<file path="config.mk">
export PLATFORM = asap7
export DESIGN_NAME = semalock_master_flat
export DESIGN_NICKNAME = d
export VERILOG_FILES = /design/src/rtl/semalock_master_if.sv /design/src/rtl/semalock_master.sv /design/src/flat_wrapper.sv
export SDC_FILE = /design/constraint.sdc
export NUM_CORES = 1
export LEC_CHECK = 0
export BUFFER_PORTS_ARGS = -buffer_cell BUFx2_ASAP7_75t_R
export CELL_PAD_IN_SITES_DETAIL_PLACEMENT = 1
export CELL_PAD_IN_SITES_GLOBAL_PLACEMENT = 1
export CORE_UTILIZATION = 40
export CORNER = WC
export DETAILED_ROUTE_END_ITERATION = 8
export PLACE_DENSITY_LB_ADDON = 0.1
export SLEW_MARGIN = 5
export SYNTH_ARGS = -nofsm -noshare
export SYNTH_HDL_FRONTEND = slang
export SYNTH_SLANG_ARGS = --single-unit
export TNS_END_PERCENT = 1
</file>
<file path="constraint.sdc">
# times in ps, capacitances in fF
create_clock -name clk_i -period 539 [get_ports clk_i]
set_clock_uncertainty 10 [all_clocks]
set_input_delay 107.8 -clock clk_i [delete_from_list [all_inputs] [get_ports clk_i]]
set_output_delay 107.8 -clock clk_i [all_outputs]
set_load 3 [all_outputs]
</file>
<file path="src/rtl/semalock_master_if.sv">
// Bus port between semalock_master and the semaphore memory slave.
// Wishbone-style classic cycle: cyc/stb/we/adr/dat out, ack/dat in.
interface semalock_master_if;
    logic        cyc_o;
    logic        stb_o;
    logic        we_o;
    logic [13:0] adr_o;
    logic [31:0] dat_o;
    logic        ack_i;
    logic [31:0] dat_i;

    modport master (
        output cyc_o, stb_o, we_o, adr_o, dat_o,
        input  ack_i, dat_i
    );

    modport slave (
        input  cyc_o, stb_o, we_o, adr_o, dat_o,
        output ack_i, dat_i
    );
endinterface

</file>
<file path="src/rtl/semalock_master.sv">
// Bus-master front end for the binary semaphore memory: write-then-readback
// lock/unlock with verification, exponential-backoff retry and ack watchdog.
module semalock_master #(
    parameter int unsigned MAX_TRIES    = 16,
    parameter int unsigned BACKOFF_INIT = 4,
    parameter int unsigned BACKOFF_MAX  = 256,
    parameter int unsigned ACK_TIMEOUT  = 64
) (
    input  logic        clk_i,
    input  logic        rst_ni,
    input  logic        req_i,
    input  logic        op_i,
    input  logic [9:0]  sem_i,
    input  logic [23:0] key_i,
    input  logic        abort_i,
    output logic        busy_o,
    output logic        done_o,
    output logic        ok_o,
    output logic        err_o,
    output logic [7:0]  tries_o,
    semalock_master_if.master bus
);

    localparam int unsigned BW = $clog2(BACKOFF_MAX) + 1;
    localparam int unsigned WW = $clog2(ACK_TIMEOUT + 1);

    localparam logic [BW-1:0] BO_INIT = BW'(BACKOFF_INIT);
    localparam logic [BW-1:0] BO_MAX  = BW'(BACKOFF_MAX);
    localparam logic [BW-1:0] BO_HALF = BW'(BACKOFF_MAX / 2);
    localparam logic [WW-1:0] WD_LAST = WW'(ACK_TIMEOUT - 1);
    localparam bit            FOREVER = (MAX_TRIES == 0);

    typedef enum logic [2:0] {
        S_IDLE,
        S_WR,
        S_GAP,
        S_RD,
        S_CHK,
        S_BACKOFF,
        S_DONE
    } state_e;

    state_e state_q, state_d;

    logic          op_q;
    logic [9:0]    sem_q;
    logic [23:0]   key_q;
    logic [7:0]    tries_q;
    logic [BW-1:0] bo_q;
    logic [BW-1:0] bo_cnt_q;
    logic [WW-1:0] wd_q;
    logic [31:0]   rdat_q;
    logic          ok_q;
    logic          err_q;

    logic capture;
    logic wr_ack;
    logic rd_ack;
    logic bo_load;
    logic bo_dec;
    logic wd_clr;
    logic wd_inc;
    logic set_res;
    logic res_ok;
    logic res_err;
    logic lock_hit;
    logic unlock_hit;
    logic out_of_tries;

    assign lock_hit     = (rdat_q[23:0] == key_q);
    assign unlock_hit   = (rdat_q == 32'h0);
    assign out_of_tries = !FOREVER && (32'(tries_q) >= MAX_TRIES);

    always_comb begin
        state_d = state_q;
        capture = 1'b0;
        wr_ack  = 1'b0;
        rd_ack  = 1'b0;
        bo_load = 1'b0;
        bo_dec  = 1'b0;
        wd_clr  = 1'b0;
        wd_inc  = 1'b0;
        set_res = 1'b0;
        res_ok  = 1'b0;
        res_err = 1'b0;
        unique case (state_q)
            S_IDLE: begin
                if (req_i) begin
                    capture = 1'b1;
                    wd_clr  = 1'b1;
                    state_d = S_WR;
                end
            end
            S_WR: begin
                if (bus.ack_i) begin
                    wr_ack  = 1'b1;
                    wd_clr  = 1'b1;
                    state_d = S_GAP;
                end else if (wd_q == WD_LAST) begin
                    set_res = 1'b1;
                    res_err = 1'b1;
                    state_d = S_DONE;
                end else begin
                    wd_inc = 1'b1;
                end
            end
            // cyc low for one cycle so the slave sees its select drop
            S_GAP: begin
                wd_clr  = 1'b1;
                state_d = S_RD;
            end
            S_RD: begin
                if (bus.ack_i) begin
                    rd_ack  = 1'b1;
                    wd_clr  = 1'b1;
                    state_d = S_CHK;
                end else if (wd_q == WD_LAST) begin
                    set_res = 1'b1;
                    res_err = 1'b1;
                    state_d = S_DONE;
                end else begin
                    wd_inc = 1'b1;
                end
            end
            S_CHK: begin
                if (op_q) begin
                    set_res = 1'b1;
                    res_ok  = unlock_hit;
                    state_d = S_DONE;
                end else if (lock_hit) begin
                    set_res = 1'b1;
                    res_ok  = 1'b1;
                    state_d = S_DONE;
                end else if (out_of_tries) begin
                    set_res = 1'b1;
                    state_d = S_DONE;
                end else begin
                    bo_load = 1'b1;
                    state_d = S_BACKOFF;
                end
            end
            S_BACKOFF: begin
                if (abort_i) begin
                    set_res = 1'b1;
                    state_d = S_DONE;
                end else if (bo_cnt_q == '0) begin
                    wd_clr  = 1'b1;
                    state_d = S_WR;
                end else begin
                    bo_dec = 1'b1;
                end
            end
            S_DONE: begin
                state_d = S_IDLE;
            end
            default: begin
                state_d = S_IDLE;
            end
        endcase
    end

    always_ff @(posedge clk_i or negedge rst_ni) begin
        if (!rst_ni) begin
            state_q  <= S_IDLE;
            op_q     <= 1'b0;
            sem_q    <= '0;
            key_q    <= '0;
            tries_q  <= '0;
            bo_q     <= '0;
            bo_cnt_q <= '0;
            wd_q     <= '0;
            rdat_q   <= '0;
            ok_q     <= 1'b0;
            err_q    <= 1'b0;
        end else begin
            state_q <= state_d;
            if (capture) begin
                op_q    <= op_i;
                sem_q   <= sem_i;
                key_q   <= key_i;
                tries_q <= '0;
                bo_q    <= BO_INIT;
            end
            if (wr_ack && tries_q != 8'hFF) begin
                tries_q <= tries_q + 8'd1;
            end
            if (rd_ack) begin
                rdat_q <= bus.dat_i;
            end
            if (wd_clr) begin
                wd_q <= '0;
            end else if (wd_inc) begin
                wd_q <= wd_q + WW'(1);
            end
            // count runs backoff-1..0 so BACKOFF lasts exactly backoff cycles
            if (bo_load) begin
                bo_cnt_q <= bo_q - BW'(1);
                bo_q     <= (bo_q >= BO_HALF) ? BO_MAX : (bo_q << 1);
            end else if (bo_dec) begin
                bo_cnt_q <= bo_cnt_q - BW'(1);
            end
            if (set_res) begin
                ok_q  <= res_ok;
                err_q <= res_err;
            end
        end
    end

    logic in_cycle;
    assign in_cycle = (state_q == S_WR) || (state_q == S_RD);

    // Bus outputs decode straight from the state flop so reset drops them at once
    assign bus.cyc_o = in_cycle;
    assign bus.stb_o = in_cycle;
    assign bus.we_o  = (state_q == S_WR);
    assign bus.adr_o = in_cycle ? {1'b0, op_q, sem_q, 2'b00} : 14'h0;
    assign bus.dat_o = (state_q == S_WR) ? {8'h00, key_q} : 32'h0;

    assign busy_o  = (state_q != S_IDLE);
    assign done_o  = (state_q == S_DONE);
    assign ok_o    = ok_q;
    assign err_o   = err_q;
    assign tries_o = tries_q;

endmodule
</file>
<file path="src/flat_wrapper.sv">
// flat-port wrapper written by rule: the top's interface ports become plain ports
module semalock_master_flat 
#(
    parameter int unsigned MAX_TRIES    = 16,
    parameter int unsigned BACKOFF_INIT = 4,
    parameter int unsigned BACKOFF_MAX  = 256,
    parameter int unsigned ACK_TIMEOUT  = 64
)
  (clk_i, rst_ni, req_i, op_i, sem_i, key_i, abort_i, busy_o, done_o, ok_o, err_o, tries_o, bus_cyc_o, bus_stb_o, bus_we_o, bus_adr_o, bus_dat_o, bus_ack_i, bus_dat_i);
  semalock_master_if bus_i ();
  input  logic clk_i;
  input  logic rst_ni;
  input  logic req_i;
  input  logic op_i;
  input  logic [9:0] sem_i;
  input  logic [23:0] key_i;
  input  logic abort_i;
  output logic busy_o;
  output logic done_o;
  output logic ok_o;
  output logic err_o;
  output logic [7:0] tries_o;
  output wire logic [$bits(bus_i.cyc_o)-1:0] bus_cyc_o;
  output wire logic [$bits(bus_i.stb_o)-1:0] bus_stb_o;
  output wire logic [$bits(bus_i.we_o)-1:0] bus_we_o;
  output wire logic [$bits(bus_i.adr_o)-1:0] bus_adr_o;
  output wire logic [$bits(bus_i.dat_o)-1:0] bus_dat_o;
  input wire logic [$bits(bus_i.ack_i)-1:0] bus_ack_i;
  input wire logic [$bits(bus_i.dat_i)-1:0] bus_dat_i;
  assign bus_cyc_o = bus_i.cyc_o;
  assign bus_stb_o = bus_i.stb_o;
  assign bus_we_o = bus_i.we_o;
  assign bus_adr_o = bus_i.adr_o;
  assign bus_dat_o = bus_i.dat_o;
  assign bus_i.ack_i = bus_ack_i;
  assign bus_i.dat_i = bus_dat_i;
  semalock_master #(.MAX_TRIES(MAX_TRIES), .BACKOFF_INIT(BACKOFF_INIT), .BACKOFF_MAX(BACKOFF_MAX), .ACK_TIMEOUT(ACK_TIMEOUT)) u_core (.clk_i(clk_i), .rst_ni(rst_ni), .req_i(req_i), .op_i(op_i), .sem_i(sem_i), .key_i(key_i), .abort_i(abort_i), .busy_o(busy_o), .done_o(done_o), .ok_o(ok_o), .err_o(err_o), .tries_o(tries_o), .bus(bus_i));
endmodule
</file>
* After elaboration in Yosys (flattened, before gate mapping)
Index checks and enable logic that the tools add are counted.
** Storage, ports and cells
- Flip-flop bits (word level) :: 105
- Input port bits :: 72
** Cells by class
- Add/sub/neg operators :: 4
- Magnitude comparators :: 2
- Equal/unequal tests :: 11
- Mux-type cells :: 50
- Reductions and logical operators :: 12
** Operators by type and width (count)
- two-way mux 9 bit :: 5
- zero test 32 bit :: 1
- two-way mux 1 bit :: 27
- == test 24 bit :: 1
- two-way mux 24 bit :: 1
- two-way mux 3 bit :: 8
- one-hot mux 3 bit (6 select lines) :: 1
- subtractor 9 x 1 -> 9 bit (second input constant) :: 2
- two-way mux 8 bit :: 2
- two-way mux 7 bit :: 2
- two-way mux 13 bit :: 1
- == test 3 bit (second input constant) :: 3
- greater-or-equal comparator 9 x 8 -> 1 bit (second input constant) :: 1
- zero test 9 bit :: 1
- adder 8 x 1 -> 8 bit (second input constant) :: 1
- greater-or-equal comparator 8 x 5 -> 1 bit (second input constant) :: 1
- inequality test 8 bit (second input constant) :: 1
- nonzero test 2 bit :: 4
- adder 7 x 1 -> 7 bit (second input constant) :: 1
- == test 7 x 6 -> 1 bit (second input constant) :: 1
- == test 3 x 2 -> 1 bit (second input constant) :: 2
- one-hot mux 1 bit (4 select lines) :: 1
- == test 3 x 1 -> 1 bit (second input constant) :: 1
- zero test 3 bit :: 1
- 9 further kinds :: 9

* Longest topological paths before layout
Gate-level depths: netlist of run 1.
- Depth after elaboration :: 6
- Gate-level depth with buffers :: 9
- Gate-level depth less buffers :: 9

* Worst setup path before layout of run 1
OpenSTA, ideal clock, no wires.
- Path kind :: reg-to-reg
- Start :: register u_core.key_q[21]
- End :: register u_core.bo_cnt_q[8]
- Setup time :: 34.0 ps
- Arrival time :: 523.7 ps
- Slack :: -28.7 ps
- Cell stages (with the launch flop) :: 10
- Buffers on the path :: 0
- Cells stage by stage :: DFFASRHQNx1 XOR2x2 OR4x1 OR5x1 OA31x2 NOR2x1 OA22x2 AND3x2 XNOR2x1 AO21x2
** Between the ends
- Longest elaborated chain between the ends :: 5
- Elaborated cells on any way between the ends :: 6
- Those cells by class :: 1 x eq/ne; 4 x mux; 1 x reduce/logical
** Ends and longest elaborated chain
- start, declared :: line semalock_master.sv:47 : logic [23:0] key_q;
- start signal, assigned :: line semalock_master.sv:180 : key_q <= key_i;
- == test 24 bit * :: line semalock_master.sv:70 : assign lock_hit = (rdat_q[23:0] == key_q);
- two-way mux 1 bit * :: line semalock_master.sv:130 : end else if (lock_hit) begin
- two-way mux 1 bit * :: line semalock_master.sv:126 : if (op_q) begin
- two-way mux 1 bit * :: line semalock_master.sv:86 : unique case (state_q)
- two-way mux 9 bit or nonzero test 2 bit (tied branches)
- end signal, assigned :: line semalock_master.sv:197 : bo_cnt_q <= bo_q - BW'(1);
- end signal, assigned :: line semalock_master.sv:200 : bo_cnt_q <= bo_cnt_q - BW'(1);
- end, declared :: line semalock_master.sv:50 : logic [BW-1:0] bo_cnt_q;
Every way passes the cells marked *; elsewhere a longest branch is shown, timed or not.
A chain may end at the register's enable or synchronous reset.

* Final worst setup path of run 1
- Start :: register u_core.rdat_q[5]
- End :: register u_core.bo_cnt_q[8]
** Between the ends
- Longest elaborated chain between the ends :: 5
- Elaborated cells on any way between the ends :: 6
- Those cells by class :: 1 x eq/ne; 4 x mux; 1 x reduce/logical
** Ends and longest elaborated chain
- start, declared :: line semalock_master.sv:52 : logic [31:0] rdat_q;
- start signal, assigned :: line semalock_master.sv:188 : rdat_q <= bus.dat_i;
- == test 24 bit * :: line semalock_master.sv:70
- two-way mux 1 bit * :: line semalock_master.sv:130
- two-way mux 1 bit * :: line semalock_master.sv:126
- two-way mux 1 bit * :: line semalock_master.sv:86
- two-way mux 9 bit or nonzero test 2 bit (tied branches)
Marked as above.

==> results of run 1 <==
-- worst max path at each step --
stage | from | to | slack [ps]
after global placement | u_core.key_q[21]$_DFFE_PN0P_ | u_core.bo_cnt_q[8]$_DFFE_PN0P_ | -23
after CTS | u_core.key_q[18]$_DFFE_PN0P_ | u_core.bo_cnt_q[8]$_DFFE_PN0P_ | -37
after global routing | u_core.key_q[5]$_DFFE_PN0P_ | u_core.bo_cnt_q[8]$_DFFE_PN0P_ | -50
after detailed placement | u_core.key_q[21]$_DFFE_PN0P_ | u_core.bo_cnt_q[8]$_DFFE_PN0P_ | -29
final | u_core.rdat_q[5]$_DFFE_PN0P_ | u_core.bo_cnt_q[8]$_DFFE_PN0P_ | -35
after floorplan | u_core.key_q[21]$_DFFE_PN0P_ | u_core.bo_cnt_q[8]$_DFFE_PN0P_ | -29
-- cell families after synthesis --
family | Yosys count | synth area share
and+or+nand+nor | 211 | 0.2391
AOI/OAI and AO/OA | 117 | 0.1429
DFF | 103 | 0.4907
buffers and inverters | 69 | 0.05332
xor gates and xnor gates | 36 | 0.07292
other | 2 | 0.001099
-- critical path, delay by kind of cell (launching register included) --
kind / cells / cell delay (ps)
simple gates: 4 / 256
compound gates: 3 / 92
xor+xnor: 2 / 81
flops: 1 / 106
-- cell type report --
class / count / area share
sequential: 103 / 0.3815
clock inverter: 2 / 0.001709
clock buffer: 13 / 0.01410
timing repair buffer: 203 / 0.1571
tap: 102 / 0.02906
multi-input combinational: 364 / 0.3540
tie: 114 / 0.04872
inverter: 31 / 0.01382
-- placed cells by master (no fill, tap or decap), types with 7 or more instances in the layout --
cell,Yosys,final
BUFx2_ASAP7_75t_R,34,164
NAND2x1_ASAP7_75t_R,12,12
AO21x1_ASAP7_75t_R,80,80
BUFx4_ASAP7_75t_R,0,10
XNOR2x2_ASAP7_75t_R,7,7
OA21x2_ASAP7_75t_R,10,10
OR4x1_ASAP7_75t_R,12,12
BUFx6f_ASAP7_75t_R,0,7
DFFASRHQNx1_ASAP7_75t_R,103,103
AND2x2_ASAP7_75t_R,11,11
TIELOx1_ASAP7_75t_R,1,11
XOR2x2_ASAP7_75t_R,27,27
AND3x1_ASAP7_75t_R,19,19
OR2x2_ASAP7_75t_R,7,7
BUFx3_ASAP7_75t_R,2,29
OR3x1_ASAP7_75t_R,19,17
INVx1_ASAP7_75t_R,31,29
TIEHIx1_ASAP7_75t_R,1,103
OAI21x1_ASAP7_75t_R,13,13
AND4x1_ASAP7_75t_R,10,10
NOR2x1_ASAP7_75t_R,112,112
-- cells in the mapped netlist, types with 3 or more instances --
cell / number / area [um^2]
AND2x2_ASAP7_75t_R: 11 / 0.9623
AND3x1_ASAP7_75t_R: 19 / 1.662
AND4x1_ASAP7_75t_R: 10 / 1.021
AND5x1_ASAP7_75t_R: 5 / 0.5832
AO21x1_ASAP7_75t_R: 80 / 6.998
AOI21x1_ASAP7_75t_R: 4 / 0.4666
BUFx2_ASAP7_75t_R: 34 / 2.479
DFFASRHQNx1_ASAP7_75t_R: 103 / 39.05
INVx1_ASAP7_75t_R: 31 / 1.356
NAND2x1_ASAP7_75t_R: 12 / 1.050
NOR2x1_ASAP7_75t_R: 112 / 9.798
OA211x2_ASAP7_75t_R: 3 / 0.3499
OA21x2_ASAP7_75t_R: 10 / 1.021
OAI21x1_ASAP7_75t_R: 13 / 1.516
OR2x2_ASAP7_75t_R: 7 / 0.6124
OR3x1_ASAP7_75t_R: 19 / 1.662
OR4x1_ASAP7_75t_R: 12 / 1.225
OR5x1_ASAP7_75t_R: 3 / 0.3499
XNOR2x2_ASAP7_75t_R: 7 / 1.123
XOR2x2_ASAP7_75t_R: 27 / 4.330
-- what timing repair did --
| action | in CTS | in global routing |
|---|---|---|
| endpoints found under the setup margin | 39 | 45 |
| pin swaps | 0 | 1 |
| setup buffers | 1 | 1 |
| resized for setup | 40 | 4 |
-- routing by layer --
metal / global-route usage / wire length [um]
M2: 0.2087 / 754
M3: 0.1744 / 881
M4: 0.02880 / 169
M5: 0.02661 / 71
M6: 0 / 0
M7: 0 / 0
-- flip-flops by register name, indices dropped and copies added (netlist names) --
name,count
u_core.bo_cnt_q,9
u_core.bo_q,7
u_core.err_o,1
u_core.key_q,24
u_core.ok_o,1
u_core.op_q,1
u_core.rdat_q,32
u_core.sem_q,10
u_core.state_q,3
u_core.tries_o,8
u_core.wd_q,7
-- power by group through the flow --
stage / clock (mW) / sequential (mW) / combinational, mW
global route: 0.102 / 0.344 / 0.576
CTS: 0.0972 / 0.338 / 0.549
global placement: 0 / 0.340 / 0.525
finish: 0.0954 / 0.337 / 0.547
detailed placement: 0 / 0.343 / 0.531
floorplan: 0 / 0.354 / 0.378
==> results.txt, run 1 <==
The final instance area is between 100 and 150 um^2. The root buffer cell is BUFx4_ASAP7_75t_R. The H-tree level count is 3.

The mapped netlist covers 79.58 um^2. Counting every instance in the synthesized netlist gives about 540. The internal portion of the total power is 0.6052 mW. The clock edge transition at the registers on the reported setup and hold paths is 45 ps. The aggregate negative setup slack is -210.7 ps. The worst register-to-register path begins at u_core.rdat_q[5]$_DFFE_PN0P_. The net switching power came out at 0.3736 mW.

The final reports fail on negative setup slack. The y dimension of the die is 16.10 um. The part of the total power dissipated in the clock network came out at 0.097.

The worst setup slack after layout is -34.96 ps. The sequential cell area fraction in the yosys report came out at 0.4907. The placement-stage cell area is roughly 100 um^2. The critical register-to-register path endpoint is u_core.bo_cnt_q[8]$_DFFE_PN0P_. The global routing usage summed across all routing layers came out at 0.08918. Of the total power, registers draw 0.344. The post-layout net count is approximately 900. Data arrives at the worst endpoint at about 630 ps. The initial core utilization came out at 0.4116. For this design, the CTS-stage hold fixing added 0 buffers. The startpoint identified for the worst hold timing path is bus_dat_i[11]. The largest net degree at the start of global routing is 61. The run finished, with violations left.

The worst setup path is of the reg2reg kind. The stage delay of the slowest cell on the critical path is 106 ps. The worst relative slew slack is 0.1524.

The worst hold path stage count is 2. The setup violation total in the final timing report is 34. The first-iteration detailed-routing DRC count is 128. The most numerous cell type found on the critical path is OR4x1_ASAP7_75t_R.

The number of buffers between clock root and the deepest sink came out at 2. The synthesized area divided by synthesized cell count is 0.1479 um^2. Setup repair after global routing could not meet its margin everywhere. The count of non-filler cells in the finished layout is roughly 930. The flip-flop cell with the highest count after synthesis is DFFASRHQNx1_ASAP7_75t_R.

Static timing analysis puts the maximum clock frequency at 1742 MHz. Prior to clock tree synthesis, the placed netlist has a worst setup slack of -29.16 ps. The count of standard-cell rows came out at just over 50. The measured slew at the worst slew-check pin came out at 271.2 ps. The share of cells above drive strength 1 came out at 0.3506.

The slowest cell on the critical path is DFFASRHQNx1_ASAP7_75t_R. The number of global-route vias before repair came out at about 5900. The final standard cell utilization of the core came out at 0.5294. The number of CTS-inserted buffers came out at 9. The repair_antennas step left the layout with diodes totalling 0. In this run the power density over the cells is between 9000 and 10000 nW/um^2. Measured in cells, the most critical reg-to-reg path has a length of 9. In this run, synthesis produced a sequential element count of 103. The final count of hold timing violations is 0. Across the VDD grid, the largest voltage drop is 2.363 mV. The number of placed cells counting well taps is between 900 and 1000. The final clock period utilization by the worst path is 1.065. In the final layout, flip-flops and latches occupy between 30 and 40 um^2. The proportion of total power due to net switching came out at 0.3813. The worst hold path belongs to the class in2reg. The leakage power total came out at between 1000 and 1500 nW. The average via count per standard cell came out at roughly 6.3. The distinct cell type count of the synthesized netlist came out at 33. The TritonCTS clock tree is built.

The Yosys warning count came out at 1. The post-layout total power is about 0.98 mW. Detailed placement ended at an HPWL of 1.491 mm.

The number of maximum-capacitance constraint violations is 0. Summed over all layers, the routed wires come to 1.876 mm. The worst reg-to-reg setup slack came out at -35 ps.

The tightest hold path in the finished design has a slack of approximately 23 ps. For this run, design rule violations remaining after detail routing come to 0. The global-route wire length before repair came out at between 2 and 3 mm.

The full die area is roughly 260 um^2. The final-layout fill cell count came out at approximately 1400. The number of I/O port buffers is between 100 and 150. The area of combinational cells with multiple inputs came out at ~36 um^2. The I/O pin count came out at 133. The final period demand of the worst path came out at 574.0 ps.

Routability-driven placement finished with a final weighted congestion of roughly 0.58. After detailed routing, the average wire length per cell comes to ~2.0 um. The signal on the critical path passes through XOR2x2, OR4x1, OR5x1, OR4x1, OAI21x1, OA22x2, AND3x2, XNOR2x1, AO21x2. The clock sink count came out at slightly above 100. Before antenna repair, the detailed router went through 4 iterations. The layout overhead on the synthesized area came out at 28.62%. The count of final max-slew check failures is 0. The share of total power dissipated in combinational logic is 0.558. The worst hold path terminates at u_core.rdat_q[11]$_DFFE_PN0P_.

The async set or reset register ratio after synthesis is 1.000. The required time of the worst setup path is roughly 600 ps. The overall die width came out at ~16 um.

The total number of vias is a little under 6000. The type of element launching the critical path is a flip-flop. The later pin in the worst-skew pair is clocked with a latency of 97 ps.

The kind of capture point of the worst setup path is a flip-flop. The core region is 193.3 um^2. The peak fanout along the critical path came out at 5. The detail route stage leaves a number of antenna-violating nets equal to 0. The total global routing overflow came out at 0.
No activity file was read; power rests on OpenSTA's default activity.
==> inputs of run 2 (changes only) <==
--- a/config.mk
+++ b/config.mk
@@ -6,4 +6,5 @@
 export NUM_CORES = 1
 export LEC_CHECK = 0
+export ABC_CLOCK_PERIOD_IN_PS = 539
 export BUFFER_PORTS_ARGS = -buffer_cell BUFx2_ASAP7_75t_R
 export CELL_PAD_IN_SITES_DETAIL_PLACEMENT = 1
==> constraint.sdc (replaced) <==
# times in ps, capacitances in fF
create_clock -name clk_i -period 539 [get_ports clk_i]
set_clock_uncertainty 10 [all_clocks]
set_input_delay 80.85 -clock clk_i [delete_from_list [all_inputs] [get_ports clk_i]]
set_output_delay 80.85 -clock clk_i [all_outputs]
set_load 3 [all_outputs]
==> run 2 against run 1 <==
  * The run still ends with negative setup slack unresolved
  * Sequential power hardly changed
  * Non-clock buffer count is 69 higher
  * Setup slack worse by 4.7 ps
  * Count of clock-buffer cells in the layout is 2 lower
  * Hold slack worse by 21 ps
  * Cell area is 5.1% higher
  * Die area stayed put
  * First-iteration DRC count is 46% higher
  * Power is 1.1% higher
  * Critical endpoint unchanged
==> results.txt, run 2 (synthesis gave the netlist of run 1 again) <==
The first-iteration detailed-routing DRC count came out at 187 (+46%). The number of CTS-inserted buffers is 9 (unchanged). The antenna diode count came out at 0 (unchanged).

The clock latency on the worst-skew pair came out at 100 ps (+3 ps). The H-tree level count came out at 3 (unchanged). Clock tree synthesis selected as its root buffer the cell BUFx4_ASAP7_75t_R. The fraction of M3 tracks used by global routing is 0.1844 (+0.01004). The number of I/O port buffers came out at 121 (unchanged). The final clock period utilization by the worst path is 1.073 (+0.008639). The clock edge transition at the registers on the reported setup and hold paths came out at 51 ps (+6 ps). The count of non-filler cells in the finished layout is 1002 (+7.5%). The category of cells accounting for the largest share of critical-path delay is simple AND/OR/NAND/NOR gates. The amount of wire on M4 after detailed routing was 179 um (+5.9%).

The last weighted congestion value of the routability-driven placer came to 0.5715 (-2.0%). The total global routing overflow came to 0 (unchanged). The required time of the worst setup path came out at 599 ps (+2 ps).

The total length of routed M3 wires came out at 941 um (+6.8%). The area of combinational cells with multiple inputs is 36.33 um^2 (+0.28%). The number of flip-flops in the largest register came out at 32 (unchanged).

The number of maximum-capacitance constraint violations came out at 0 (unchanged). The worst setup path category is reg2reg. Compared with the post-synthesis result, the final layout area differs by 35.21%. The overall die width came out at 16.10 um (unchanged). The combined buffer and inverter count along the critical path is 0 (unchanged). The maximum vdd drop is 2.539 mV (+7.5%).

The final count of hold timing violations is 0 (unchanged). The global routing stage identified its most utilized layer as M2. The final standard cell utilization of the core is 0.5566 (+0.02715).

The aggregate negative setup slack was -105.4 ps (+105.3 ps). The number of nets with antenna violations after detailed routing is 0 (unchanged). The area occupied by registers is 39.05 um^2 (unchanged). The M2 capacity usage during global routing is 0.2068 (-0.001819). The endpoint arrival time on the critical path is 639 ps (+7 ps). The global-route M4 utilization is 0.02910 (+0.0003000). The clock sink count was 103 (unchanged). The top achievable clock speed is 1728 MHz (-0.80%).

The DRC violations left came out at 0 (unchanged). The count of standard-cell rows came out at 51 (unchanged). The leading cell type in the layout, fill and taps excluded is BUFx2_ASAP7_75t_R. The largest registers in the layout are u_core.rdat_q (32), u_core.key_q (24), u_core.sem_q (10).

The I/O pin count is 133 (unchanged). The worst reg-to-reg setup slack came out at -40 ps (-5 ps). The number of buffers between clock root and the deepest sink came out at 2 (unchanged). The floorplan core area came to 193.3 um^2 (unchanged). The number of placed cells counting well taps is 914 (-0.11%). The final reports fail on negative setup slack. The TritonCTS clock tree is built. More flip-flops sit in one register than any other, and that register is u_core.rdat_q.

The measured slew at the worst slew-check pin came out at 244.0 ps (-27.21 ps). The full die area came out at 259.3 um^2 (unchanged). The HPWL after detailed placement came out at 1.471 mm (-1.3%). The final period demand of the worst path is 578.6 ps (+4.656 ps). The initial core utilization came out at 0.4116 (unchanged). The run finished, with violations left.

The final instance area came out at 107.6 um^2 (+5.1%). The post-layout net count came to 967 (+7.7%). The routed wire length came to 1.937 mm (+3.3%). The mean routed wirelength per cell is 1.933 um (-4.0%).

The total number of vias is 6255 (+6.5%). The global-route wire length before repair came out at 3.080 mm (+3.1%). The class of the tightest hold or removal check is in2async. The final-layout fill cell count was 1448 (+5.9%). The kind of capture point of the worst setup path is a flip-flop.

The leakage power total is 1095 nW (+7.6%). The share of cells above drive strength 1 is 0.4022 (+0.05162). The worst setup slack after layout is -39.61 ps (-4.656 ps).

The number of global-route vias before repair came out at 6222 (+5.7%). The peak fanout along the critical path is 6 (+1). Setup repair after global routing could not meet its margin everywhere.

The pre-CTS setup slack is -31.78 ps (-2.625 ps). In the layout the commonest cells are BUFx2_ASAP7_75t_R (233), NOR2x1_ASAP7_75t_R (112), DFFASRHQNx1_ASAP7_75t_R (103), TIEHIx1_ASAP7_75t_R (103), AO21x1_ASAP7_75t_R (80). The worst relative slew slack is 0.2375 (+0.08503). The global routing usage summed across all routing layers is 0.09126 (+0.002082). The largest net degree at the start of global routing is 60 (-1.6%). The placement-stage cell area came out at 99.55 um^2 (-0.18%). The setup violation total in the final timing report is 3 (-91%).

The y dimension of the die came to 16.10 um (unchanged). The number of search-and-repair iterations in the first detailed-routing pass came to 2 (-2). The average via count per standard cell came to 6.243 (-0.97%). The type of element launching the critical path is a flip-flop. The stage delay of the slowest cell on the critical path is 105 ps (about the same). The power per cell area came to 9210 nW/um^2 (-3.8%). Traced cell by cell, the critical path runs through XOR2x2, OR4x1, OR5x1, OA31x2, AND2x2, OA22x2, AND3x4, AOI211x1, AO21x2. The count of final max-slew check failures came out at 0 (unchanged). The M2 layer wirelength in the final routing came out at 740 um (-1.9%). The slowest cell on the critical path is DFFASRHQNx1_ASAP7_75t_R.
run 2: cell types whose count changed in the layout (fill, tap and decap cells not counted):
cell	previous run	this run
BUFx2_ASAP7_75t_R	164	233
BUFx4f_ASAP7_75t_R	2	0
INVx2_ASAP7_75t_R	1	3
INVx4_ASAP7_75t_R	1	3
AND3x2_ASAP7_75t_R	1	0
AND3x4_ASAP7_75t_R	0	1
BUFx3_ASAP7_75t_R	29	28
BUFx6f_ASAP7_75t_R	7	8
INVx1_ASAP7_75t_R	29	28
INVx3_ASAP7_75t_R	1	0
INVx6_ASAP7_75t_R	0	1
run 2: per-stage QoR:
| stage | hold slack, ps | power [mW] |
|---|---|---|
| 6_report | 2.795 | 0.9910 |
| 5_1_grt | 4.847 | 1.031 |
| 4_1_cts | 7.596 | 0.9837 |
| 3_5_place_dp | 86.24 | 0.8720 |
| 3_3_place_gp | 83.32 | 0.8642 |
| 2_1_floorplan | 42.60 | 0.7312 |
run 2: path summary, 6_finish.rpt:
check	depth (start not counted)	startpoint	endpoint
setup reg to reg	9	u_core.key_q[5]$_DFFE_PN0P_	u_core.bo_cnt_q[8]$_DFFE_PN0P_
hold reg to reg	2	u_core.wd_q[6]$_DFFE_PN0P_	u_core.wd_q[6]$_DFFE_PN0P_
min in group clk_i	2	req_i	u_core.state_q[0]$_DFFE_PN0P_
hold / removal	1	rst_ni	u_core.state_q[2]$_DFFE_PN0P_
setup / recovery	9	u_core.key_q[5]$_DFFE_PN0P_	u_core.bo_cnt_q[8]$_DFFE_PN0P_
max in group asynchronous	2	rst_ni	u_core.sem_q[0]$_DFFE_PN0P_
run 2: power breakdown:
part           switching, mW  internal (mW)  total, mW
logic                  0.259          0.292      0.552
clock network         0.0616         0.0391      0.101
registers             0.0604          0.278      0.338
total                  0.381          0.609      0.991
run 2: per-layer routing:
metal | vias up | part of all wire
M2 | 3448 | 0.38
M5 | 0 | 0.039
M7 | - | 0
M1 | 2378 | -
M6 | 0 | 0
M4 | 69 | 0.092
M3 | 360 | 0.49
run 2: final cells by class:
type,instances,area share
Sequential cell,103,0.3629
Multi-Input combinational cell,364,0.3377
Timing Repair Buffer,272,0.1959
Tie cell,114,0.04634
Tap cell,102,0.02764
Inverter,31,0.01301
Clock buffer,11,0.01206
Clock inverter,5,0.004472
run 2: repair_timing:
item / in CTS / in global routing
endpoints found under the hold margin: 67 / 0
gates resized for setup: 12 / 37
setup endpoints to repair: 39 / 45
pin swaps: 0 / 12
gates cloned: 0 / 0
hold buffers: 67 / 0
setup buffers: 1 / 4
==> inputs of run 3 (changes only) <==
Settings changed: ABC_CLOCK_PERIOD_IN_PS 539 to 610, CORE_UTILIZATION 40 to 44, SKIP_LAST_GASP from default to 1.
Clock period 539 ps to 610 ps, I/O delays scaled along.
==> run 3 against run 2 <==
  * The flow now finishes without violations
  * Fmax down 4.3%
  * Cell area down 7.7%
  * Sequential cell count unchanged
  * Via count down 7.6%
  * Largest power group unchanged
==> results.txt, run 3 (synthesis gave the netlist of run 1 again) <==
The number of I/O port buffers is 121 (unchanged). The part of the total power dissipated in the clock network is 0.102 (about the same). The number of maximum-capacitance constraint violations is 0 (unchanged). The largest net degree at the start of global routing was 64 (+6.7%). The setup path with the least slack is of type reg2reg.

The worst register-to-register path ends at u_core.bo_cnt_q[8]$_DFFE_PN0P_. The number of flip-flops in the largest register came to 32 (unchanged). The DRC violations left is 0 (unchanged). The startpoint identified for the worst register-to-register timing path is u_core.rdat_q[17]$_DFFE_PN0P_. The total global routing overflow was 0 (unchanged). The number of search-and-repair iterations in the first detailed-routing pass is 4 (+2). The count of final max-slew check failures was 0 (unchanged).

The proportion of total power due to net switching came out at 0.3890 (+0.004580). Counting instances, the worst hold path has a depth of 2. The clock latency on the worst-skew pair came out at 97 ps (-3 ps). The pre-CTS setup slack came out at 13.66 ps (+45.44 ps).

The floorplan core area is 177.2 um^2 (-8.4%). The required time of the worst setup path was 669 ps (+69 ps). The initial core utilization was 0.4491 (+0.03753). The power per cell area came out at 8286 nW/um^2 (-10%).

The HPWL after detailed placement came out at 1.438 mm (-2.3%). The y dimension of the die came out at 15.45 um (-4.1%). The number of buffers inserted to repair setup after CTS came out at 0 (-1). The layout overhead on the synthesized area came out at 24.86%. The final clock period utilization by the worst path is 0.9916 (-0.08188).

The number of nets with antenna violations after detailed routing is 0 (unchanged). The number of CTS-inserted buffers came out at 9 (unchanged). The sequential fraction of design power came to 0.376 (+0.035). The peak fanout along the critical path came out at 11 (+5). The library cells used most frequently in the layout, excluding fill and tap cells, are BUFx2_ASAP7_75t_R (175), NOR2x1_ASAP7_75t_R (112), DFFASRHQNx1_ASAP7_75t_R (103), TIEHIx1_ASAP7_75t_R (103), AO21x1_ASAP7_75t_R (80). The clock edge transition at the registers on the reported setup and hold paths was 45 ps (-5 ps). The overall die width is 15.45 um (-4.1%). The combinational group share of total power came to 0.521 (-0.036).

The worst hold path belongs to the class in2reg. The flow ran to the end, and the final reports show no timing, DRC or antenna violations. The clock sink count is 103 (unchanged). The count of standard-cell rows was 49 (-3.9%). The net switching power came out at 0.3202 mW (-16%). The endpoint arrival time on the critical path is 664 ps (+25 ps). The setup violation total in the final timing report was 0 (-3). The hold slack is 7.213 ps (+4.418 ps). The leakage power total is 936.6 nW (-14%). The kind of capture point of the worst setup path is a flip-flop. The measured slew at the worst slew-check pin came out at 264.5 ps (+20.50 ps). The largest registers in the layout are u_core.rdat_q (32), u_core.key_q (24), u_core.sem_q (10). The top achievable clock speed came to 1653 MHz (-4.3%). The average via count per standard cell is 6.390 (+2.4%).

The worst relative slew slack came out at 0.1734 (-0.06406). The first-iteration detailed-routing DRC count is 150 (-20%). Ranked by flip-flop count, first place goes to u_core.rdat_q. The type of element launching the critical path is a flip-flop. The routed wire length came out at 1.832 mm (-5.4%). The worst setup slack after layout came out at 5.117 ps (+44.73 ps). The worst reg-to-reg setup slack came out at 5 ps (+45 ps). The number of buffers between clock root and the deepest sink came to 2 (unchanged). The path with the worst hold slack has its endpoint at u_core.rdat_q[12]$_DFFE_PN0P_. The I/O pin count came out at 133 (unchanged). TritonCTS built the clock tree.

The final standard cell utilization of the core came out at 0.5608 (+0.004252). The H-tree level count came out at 3 (unchanged). The hold path startpoint is bus_dat_i[12]. The worst reg-to-reg path cell count is 9 (unchanged). The mean routed wirelength per cell is 2.027 um (+4.8%). The library cell used most frequently in the layout, excluding fill and tap cells, is BUFx2_ASAP7_75t_R. The global-route wire length before repair is 2.909 mm (-5.6%). The number of global-route vias before repair came to 5652 (-9.2%). The root buffer cell is BUFx4_ASAP7_75t_R. The maximum vdd drop came out at 2.062 mV (-19%). The final count of hold timing violations is 0 (unchanged). The post-layout net count is 873 (-9.7%). The cell-internal power is 0.5021 mW (-18%). The full die area came out at 238.6 um^2 (-8.0%).

The share of cells above drive strength 1 came out at 0.3263 (-0.07592). The global routing usage summed across all routing layers is 0.09384 (+0.002587). The last weighted congestion value of the routability-driven placer came out at 0.5625 (-1.6%). The antenna diode count is 0 (unchanged). The final period demand of the worst path came to 604.9 ps (+26.27 ps). The post-layout total power is 0.8233 mW (-17%). Setup repair after global routing could not meet its margin everywhere.

The total number of vias is 5777 (-7.6%).
==> run 3: cell type report <==
type / instances / area [um^2]
fill: 1291 / 77.81
sequential: 103 / 39.05
multi-input combinational: 364 / 36.20
timing repair buffer: 178 / 13.25
tie: 114 / 4.986
tap: 98 / 2.858
clock buffer: 14 / 1.487
inverter: 31 / 1.356
clock inverter: 2 / 0.1750
==> run 3: power by group through the flow <==
stage                     Combinational [mW]  Clock, mW  Sequential, mW
after CTS                              0.429     0.0861           0.310
after detailed placement               0.427          0           0.315
after floorplan                        0.334          0           0.312
after global placement                 0.422          0           0.312
final                                  0.429     0.0841           0.310
after global routing                   0.451     0.0907           0.315
==> run 3: how the worst max path moves through the flow <==
stage / start / end
CTS: u_core.state_q[1]$_DFFE_PN0P_ / bus_dat_o[19]
global route: u_core.rdat_q[17]$_DFFE_PN0P_ / u_core.bo_cnt_q[8]$_DFFE_PN0P_
global placement: u_core.rdat_q[17]$_DFFE_PN0P_ / u_core.bo_cnt_q[8]$_DFFE_PN0P_
floorplan: u_core.key_q[21]$_DFFE_PN0P_ / u_core.bo_cnt_q[8]$_DFFE_PN0P_
detailed placement: u_core.key_q[21]$_DFFE_PN0P_ / u_core.bo_cnt_q[8]$_DFFE_PN0P_
finish: u_core.rdat_q[17]$_DFFE_PN0P_ / u_core.bo_cnt_q[8]$_DFFE_PN0P_
==> run 3: routing by layer <==
metal,wire (um),GRT usage
M7,0,0
M3,904,0.1880
M2,694,0.2151
M6,0,0
M5,75,0.03118
M4,158,0.02494
==> run 3: critical path: stages (launching register included) <==
cell and delay, ps:
DFFASRHQNx1_ASAP7_75t_R 117, XOR2x2_ASAP7_75t_R 50, OR4x1_ASAP7_75t_R 52, OR5x1_ASAP7_75t_R 78, OA31x2_ASAP7_75t_R 70, BUFx2_ASAP7_75t_R 61, AO21x1_ASAP7_75t_R 47, AND3x2_ASAP7_75t_R 37
AOI211x1_ASAP7_75t_R 22, AO21x2_ASAP7_75t_R 31
==> run 3: what timing repair did <==
action                                  4_1_cts  5_1_grt
hold buffers                                  0       17
endpoints found under the setup margin       25       27
gates resized for setup                       2        2
endpoints found under the hold margin         0       17
==> run 3: per-stage QoR <==
| step | TNS [ps] | cell area, um^2 | cells |
|---|---|---|---|
| after CTS | 0 | 98.09 | 887 |
| after detailed placement | 0 | 96.40 | 871 |
| after global placement | 0 | 96.40 | 871 |
| final | 0 | 99.36 | 904 |
| after global routing | -10.76 | 99.36 | 904 |
| after floorplan | 0 | 84.48 | 650 |
